==> config.mk <==
export PLATFORM = asap7
export DESIGN_NAME = seg_scan
export DESIGN_NICKNAME = d
export VERILOG_FILES = /design/src/rtl/seg_scan.sv
export SDC_FILE = /design/constraint.sdc
export NUM_CORES = 1
export LEC_CHECK = 0
export BUFFER_PORTS_ARGS = -buffer_cell BUFx4_ASAP7_75t_R
export CAP_MARGIN = 20
export CORE_MARGIN = 1
export CORE_UTILIZATION = 34
export CORNER = TC
export DETAILED_ROUTE_END_ITERATION = 16
export PLACE_DENSITY_LB_ADDON = 0.12
export SYNTH_ARGS = -nofsm -noshare
export SYNTH_HDL_FRONTEND = slang
export SYNTH_SLANG_ARGS = --single-unit
==> constraint.sdc <==
# times in ps, capacitances in fF
create_clock -name clk -period 268 [get_ports clk]
set_input_delay 40.2 -clock clk [delete_from_list [all_inputs] [get_ports clk]]
set_output_delay 40.2 -clock clk [all_outputs]
set_load 5 [all_outputs]
==> src/rtl/seg_scan.sv <==
// Multiplexed driver for a bank of active-low common-anode seven-segment digits.
// Latches hex value and dp/blank masks, scans one digit per DIV cycles, registered outputs.
module seg_scan #(
   parameter int unsigned DIGITS = 8,
   parameter int unsigned DIV    = 1000,
   localparam int unsigned IW    = (DIGITS > 1) ? $clog2(DIGITS) : 1
) (
   input  logic                  clk,
   input  logic                  rst_n,
   input  logic                  load,
   input  logic [4*DIGITS-1:0]   value,
   input  logic [DIGITS-1:0]     dp_mask,
   input  logic [DIGITS-1:0]     blank_mask,
   input  logic                  lz_en,
   input  logic                  enable,
   output logic [7:0]            seg,
   output logic [DIGITS-1:0]     an,
   output logic [IW-1:0]         digit_idx
);

   localparam int unsigned PW = (DIV > 1) ? $clog2(DIV) : 1;
   localparam int unsigned VW = 4 * DIGITS;

   logic [VW-1:0]     val_q,  val_d;
   logic [DIGITS-1:0] dp_q,   dp_d;
   logic [DIGITS-1:0] blk_q,  blk_d;
   logic [PW-1:0]     pre_q,  pre_d;
   logic [IW-1:0]     idx_q,  idx_d;
   logic [7:0]        seg_q,  seg_d;
   logic [DIGITS-1:0] an_q,   an_d;
   logic [IW-1:0]     didx_q, didx_d;

   // Active-high glyph, bit7=a .. bit1=g, bit0=dp
   function automatic logic [7:0] glyph(input logic [3:0] n);
      logic [7:0] p;
      case (n)
         4'h0: p = 8'hFC;  4'h1: p = 8'h60;  4'h2: p = 8'hDA;  4'h3: p = 8'hF2;
         4'h4: p = 8'h66;  4'h5: p = 8'hB6;  4'h6: p = 8'hBE;  4'h7: p = 8'hE0;
         4'h8: p = 8'hFE;  4'h9: p = 8'hF6;  4'hA: p = 8'hEE;  4'hB: p = 8'h3E;
         4'hC: p = 8'h9C;  4'hD: p = 8'h7A;  4'hE: p = 8'h9E;  default: p = 8'h8E;
      endcase
      return p;
   endfunction

   // Shadow capture and prescaled digit scan
   always_comb begin
      val_d = val_q;
      dp_d  = dp_q;
      blk_d = blk_q;
      pre_d = pre_q;
      idx_d = idx_q;
      if (load) begin
         val_d = value;
         dp_d  = dp_mask;
         blk_d = blank_mask;
      end
      if (enable) begin
         if (pre_q == PW'(DIV - 1)) begin
            pre_d = '0;
            idx_d = (idx_q == IW'(DIGITS - 1)) ? '0 : idx_q + 1'b1;
         end else begin
            pre_d = pre_q + 1'b1;
         end
      end
   end

   logic [DIGITS-1:0] lz_vec;
   logic              lz_acc;
   logic [3:0]        nib;
   logic              dark;
   logic [7:0]        pat;

   // lz_vec[i]: nibbles i..DIGITS-1 are all zero (digit 0 exempt)
   always_comb begin
      lz_acc = 1'b1;
      lz_vec = '0;
      for (int i = int'(DIGITS) - 1; i >= 0; i--) begin
         lz_acc    = lz_acc & (val_q[4*i +: 4] == 4'd0);
         lz_vec[i] = lz_acc;
      end
      lz_vec[0] = 1'b0;
   end

   // Output pattern for the digit currently selected
   always_comb begin
      nib    = 4'(val_q >> {idx_q, 2'b00});
      dark   = !enable || blk_q[idx_q] || (lz_en && lz_vec[idx_q]);
      pat    = glyph(nib) | {7'b0, dp_q[idx_q]};
      seg_d  = dark ? 8'hFF : ~pat;
      an_d   = enable ? ~(DIGITS'(1) << idx_q) : '1;
      didx_d = idx_q;
   end

   always_ff @(posedge clk or negedge rst_n) begin
      if (!rst_n) begin
         val_q  <= '0;
         dp_q   <= '0;
         blk_q  <= '0;
         pre_q  <= '0;
         idx_q  <= '0;
         seg_q  <= 8'hFF;
         an_q   <= '1;
         didx_q <= '0;
      end else begin
         val_q  <= val_d;
         dp_q   <= dp_d;
         blk_q  <= blk_d;
         pre_q  <= pre_d;
         idx_q  <= idx_d;
         seg_q  <= seg_d;
         an_q   <= an_d;
         didx_q <= didx_d;
      end
   end

   assign seg       = seg_q;
   assign an        = an_q;
   assign digit_idx = didx_q;

endmodule

==> impl_metrics.ini, run 1 <==
[die]
rows = 49
dieHeight_um = 15.40
dieArea_um2 = 237.2
io_pins = 72
core_um2 = 176.5
die_w_um = 15.40
start_util_pct = 34.60

[sta]
slew_headroom_pct = 54.97
timing.fmax_mhz = 3284
setup_tns_ps = -243.0
setup_viol = 8
tightest_slew_ps = 144.1
rsz0062_at_grt = yes
maxSlewViolCount = 0
fin_crit_ps = 304.5
hold_violations = 0
finClkSkew_ps = 4.544
finalCritPeriodShare_pct = 113.6
setup_slack_ps = -36.50
holdWs_ps = 6.739

[pwr]
leakage_nw = 64.58
p_per_area_mw_per_mm2 = 10880
vdd_drop_max_mv = 3.263

[detailed_routing]
drc = 0
wl_um = 1271
wl_per_cell_um = 1.621
routed_via_density = 5.842
vias = 4580
drt_iter0_drc = 141
drt_first_pass_iters = 4
ant_nets = 0

[logic_synthesis]
avgSynthCellArea_um2 = 0.1508
synth.largest_area_cell = DFFASRHQNx1
synthTopCellsByCount = DFFASRHQNx1, AO21x1, NOR2x1
syn_area_um2 = 61.06
synthTopCellsByArea = DFFASRHQNx1, AO21x1, NOR2x1, AND2x2, OR3x1
yosysTopAreaCellShare_pct = 49.67
synthArstFlopShare_pct = 100.0
synth-main-ff-cell = DFFASRHQNx1
ys_seq_area_share_pct = 49.67
ys_types = 37
netlist_instances = 405
yosys_warnings = 1
ys_ff_latch = 80
yosysMostFrequentCell = DFFASRHQNx1

[clocking]
cts_tree = built
clock_sinks = 80
worstSkewPairLatency_ps = 65
clk_path_buf_depth = 2
path_clk_slew_ps = 26
cts_buffers = 9
h-tree-depth = 3
cts_root_buffer = BUFx4

[global_route]
gr-usage-m4_pct = 2.380
grt_util_all_layers_pct = 6.831
grt_max_degree = 51
gr-max-usage-layer = M2
grt_pass1_vias = 4539
grtUsagem3_pct = 12.56
use_m2_pct = 16.35
grt_pass1_wl_um = 2156
grt-ovfl-total = 0

[setup_path]
critical_path_arrival_ps = 352
worst-path-buf-inv = 2
path_class = reg2reg
slowest_delay_ps = 64
slowest_stage = DFFASRHQNx1
startpoint_type = register
crit_family = compound AO/OA/AOI/OAI gates
end_kind = register
path_cells = BUFx6f > BUFx12f > OR2x2 > OA211x2 > AOI22x1 > AND2x4 > AO221x1 > AO31x2
crit_required_ps = 316
cp_max_fo = 7

[placement]
gp_congestion = 0.5497
dp.cells = 707
port_buffers = 71
hpwlAfterDp_um = 943.2

[layout]
fill_cells = 942
n_antenna_cell = 0
multiInputGateArea_um2 = 27.16
final_core_util_pct = 49.80
final_net_count = 734
area_delta_synth_final_pct = 43.91
drive_gt1_share_pct = 43.15
seqCellArea_um2 = 30.33
stdcell_count = 784

[hold_path]
hold_path.class = in2async

[outcome]
failed_checks = setup timing
outcome = finished with violations

[flow_run]
drv_cap = 0
[through the flow]
step | power [mW] | worst slack (ps) | area, um2
6_report | 0.9564 | -36.50 | 87.87
5_1_grt | 0.9925 | -43.85 | 87.87
4_1_cts | 0.9610 | -32.96 | 87.71
3_5_place_dp | 0.6994 | -37.36 | 79.97
3_3_place_gp | 0.6964 | -34.70 | 79.97
2_1_floorplan | 0.5845 | -28.72 | 64.69
[flip-flops by register name, summed over array words and instances (netlist names)]
signal	count
blk_q	8
val_q	32
seg	8
an	8
dp_q	8
digit_idx	3
didx_d	3
pre_q	10
[final cells by class]
cell class	count	area share, %
repair buffers	212	23.03
clock buffers	12	1.676
tie cells	80	3.982
well taps	98	3.252
multi-input cells	262	30.91
inverters	36	1.941
clock inverters	4	0.6969
flip-flops and latches	80	34.51
[kinds of logic after synthesis]
group / after synthesis / share of synthesized area [%]
and+or+nand+nor: 143 / 21.42
AOI/OAI and AO/OA: 110 / 20.01
DFF: 80 / 49.67
buffers and inverters: 62 / 6.519
xor gates and xnor gates: 8 / 2.101
adders and majority gates: 1 / 0.2149
other: 1 / 0.07163
[routing by layer]
layer	up-vias	routed length, um
M6	0	0
M3	190	583
M1	1853	-
M4	40	83
M2	2497	558
M7	-	0
M5	0	45
[power breakdown]
| group | switching, mW | internal (mW) | total [mW] |
|---|---|---|---|
| sequential | 0.0336 | 0.349 | 0.383 |
| combinational | 0.142 | 0.191 | 0.333 |
| clock | 0.131 | 0.110 | 0.241 |
[layout by cell type, fill, tap and decap left out, types with 12 or more instances in the layout]
master,instances
TIEHIx1,80
NOR2x1,53
BUFx2,49
BUFx3,75
NAND2x1,14
INVx1,32
AND4x1,12
DFFASRHQNx1,80
AO21x1,61
BUFx4,80
OR3x1,16
BUFx6f,12
AND2x2,15
OA211x2,13
[path summary, 6_finish.rpt]
kind	endpoint	from	slack [ps]	cells after the start
max in group asynchronous	val_q[13]	rst_n	162	3
worst max-delay path	seg[4]	didx_d[1]	-37	8
worst min register to register	pre_q[9]	pre_q[9]	71	2
worst max register to register	seg[4]	didx_d[1]	-37	8
min in group clk	val_q[14]	value[14]	15	3
worst min-delay path	pre_q[5]	rst_n	7	2
[timing repair]
action | in CTS | in global routing
hold endpoints to repair | 73 | 0
hold buffers | 49 | 0
cloned | 3 | 0
setup buffers | 8 | 1
pin swaps | 16 | 7
resized for setup | 20 | 3
setup endpoints to repair | 8 | 9
No activity file was read; power rests on OpenSTA's default activity.
==> run 2, diff against run 1 <==
clock period = 305 ps   (was 268 ps; I/O delays follow)
==> impl_metrics.ini, run 2 (synthesized netlist as in run 1, its figures left out) <==
[die]
dieHeight_um = 15.40
start_util_pct = 34.60
die_w_um = 15.40
rows = 49
core_um2 = 176.5
dieArea_um2 = 237.2
io_pins = 72

[sta]
setup_slack_ps = -5.814
rsz0062_at_grt = yes
setup_tns_ps = -17.89
fin_crit_ps = 310.8
timing.fmax_mhz = 3217
finalCritPeriodShare_pct = 101.9
maxSlewViolCount = 0
hold_violations = 0
setup_viol = 6
slew_headroom_pct = 57.71
finClkSkew_ps = 4.020
tightest_slew_ps = 135.3

[pwr]
p_int_mw = 0.5503
vdd_drop_max_mv = 2.869
p_per_area_mw_per_mm2 = 9714
p_sw_share_pct = 31.78
power_frac_seq_pct = 42.6
combPwrFrac_pct = 31.4
leakage_nw = 58.82
power.switching_mw = 0.2564
pwr-share-clk_pct = 26.1

[detailed_routing]
wl_um = 1282
wl_per_cell_um = 1.742
vias = 4499
drt_iter0_drc = 125
wl_m2_um = 567
drt_first_pass_iters = 3
wl_m4_um = 77
ant_nets = 0
drc = 0
wl_m3_um = 585
routed_via_density = 6.113

[setup_path]
worst-path-buf-inv = 3
reg2reg_from = didx_d[1]
end_kind = register
critical_path_arrival_ps = 358
rr_worst_depth = 9
path_class = reg2reg
startpoint_type = register
slowest_stage = DFFASRHQNx1
crit_family = compound AO/OA/AOI/OAI gates
timing.rr.end = seg[6]
slowest_delay_ps = 67
cp_max_fo = 5
path_cells = BUFx3 > BUFx6f > AND2x4 > AO21x1 > AOI211x1 > AND2x4 > BUFx6f > AO33x2 > AO221x1
regToRegSetupSlack_ps = -6
crit_required_ps = 352

[outcome]
failed_checks = setup timing
outcome = finished with violations

[hold_path]
hold_path_end = val_q[28]
hold_path.class = in2reg
hold_start = value[28]
hold_depth = 2

[global_route]
grt_pass1_wl_um = 2101
grt_pass1_vias = 4223
grt_util_all_layers_pct = 6.820
grt_max_degree = 42
grt-ovfl-total = 0

[layout]
largest_register_ffs = 32
final_core_util_pct = 47.06
drive_gt1_share_pct = 38.71
n_antenna_cell = 0
final_cell_mix = DFFASRHQNx1, TIEHIx1, BUFx4
top_regs = val_q: 32 flops, pre_q: 10 flops
area_delta_synth_final_pct = 36.01
final_net_count = 686
largest_register = val_q
fill_cells = 960

[clocking]
clk_path_buf_depth = 2
cts_root_buffer = BUFx4
clock_sinks = 80
cts_buffers = 9
h-tree-depth = 3
worstSkewPairLatency_ps = 65
path_clk_slew_ps = 24
cts_tree = built

[placement]
port_buffers = 71
hpwlAfterDp_um = 936.1
gp_congestion = 0.5438

[flow_run]
drv_cap = 0
[run 2: power groups by stage]
stage	Clock, mW	Sequential [mW]	Combinational [mW]
finish	0.210	0.343	0.253
detailed placement	0	0.352	0.231
CTS	0.216	0.344	0.246
global placement	0	0.352	0.230
global route	0.224	0.347	0.266
floorplan	0	0.346	0.167
[run 2: worst max path at each step]
| stage | startpoint | end | slack, ps | depth (start not counted) |
|---|---|---|---|---|
| 4_1_cts | didx_d[1] | seg[6] | -3 | 10 |
| 3_5_place_dp | didx_d[0] | seg[5] | -5 | 6 |
| 3_3_place_gp | didx_d[0] | seg[5] | -3 | 6 |
| 5_1_grt | didx_d[1] | seg[6] | -14 | 10 |
| 2_1_floorplan | didx_d[2] | seg[2] | 1 | 7 |
| 6_report | didx_d[1] | seg[6] | -6 | 9 |
[run 2: what timing repair did]
action / in CTS / in global routing
setup endpoints to repair: 7 / 7
pin swaps: 11 / 5
hold buffers: 1 / 31
gates cloned: 3 / 0
gates resized for setup: 16 / 1
hold endpoints to repair: 12 / 31
setup buffers: 15 / 2
[run 2: metal layers]
metal / track usage (%) / up-vias / share of wire (%)
M1: - / 1757 / -
M2: 16.30 / 2510 / 44
M3: 12.47 / 187 / 46
M4: 2.168 / 45 / 6.0
M5: 2.728 / 0 / 4.0
M6: 0 / 0 / 0
M7: 0 / - / 0
[run 2: layout make-up]
class	count	area, um2	area share (%)
Clock inverter	3	0.2479	0.2985
Sequential cell	80	30.33	36.52
Inverter	36	1.677	2.019
Tie cell	80	3.499	4.213
Multi-Input combinational cell	262	27.10	32.64
Tap cell	98	2.858	3.441
Clock buffer	13	1.604	1.931
Timing Repair Buffer	164	15.73	18.94
[run 2: metrics by stage]
stage | hold WS [ps] | instances | power, mW | area [um2] | setup WS (ps)
after floorplan | 19.08 | 484 | 0.5125 | 64.52 | 1.089
after global placement | 68.93 | 668 | 0.5815 | 76.36 | -3.165
after detailed placement | 68.86 | 668 | 0.5829 | 76.36 | -5.298
after CTS | 1.072 | 703 | 0.8064 | 80.60 | -2.701
after global routing | 0.02221 | 736 | 0.8368 | 83.05 | -14.26
final | 4.868 | 736 | 0.8067 | 83.05 | -5.814
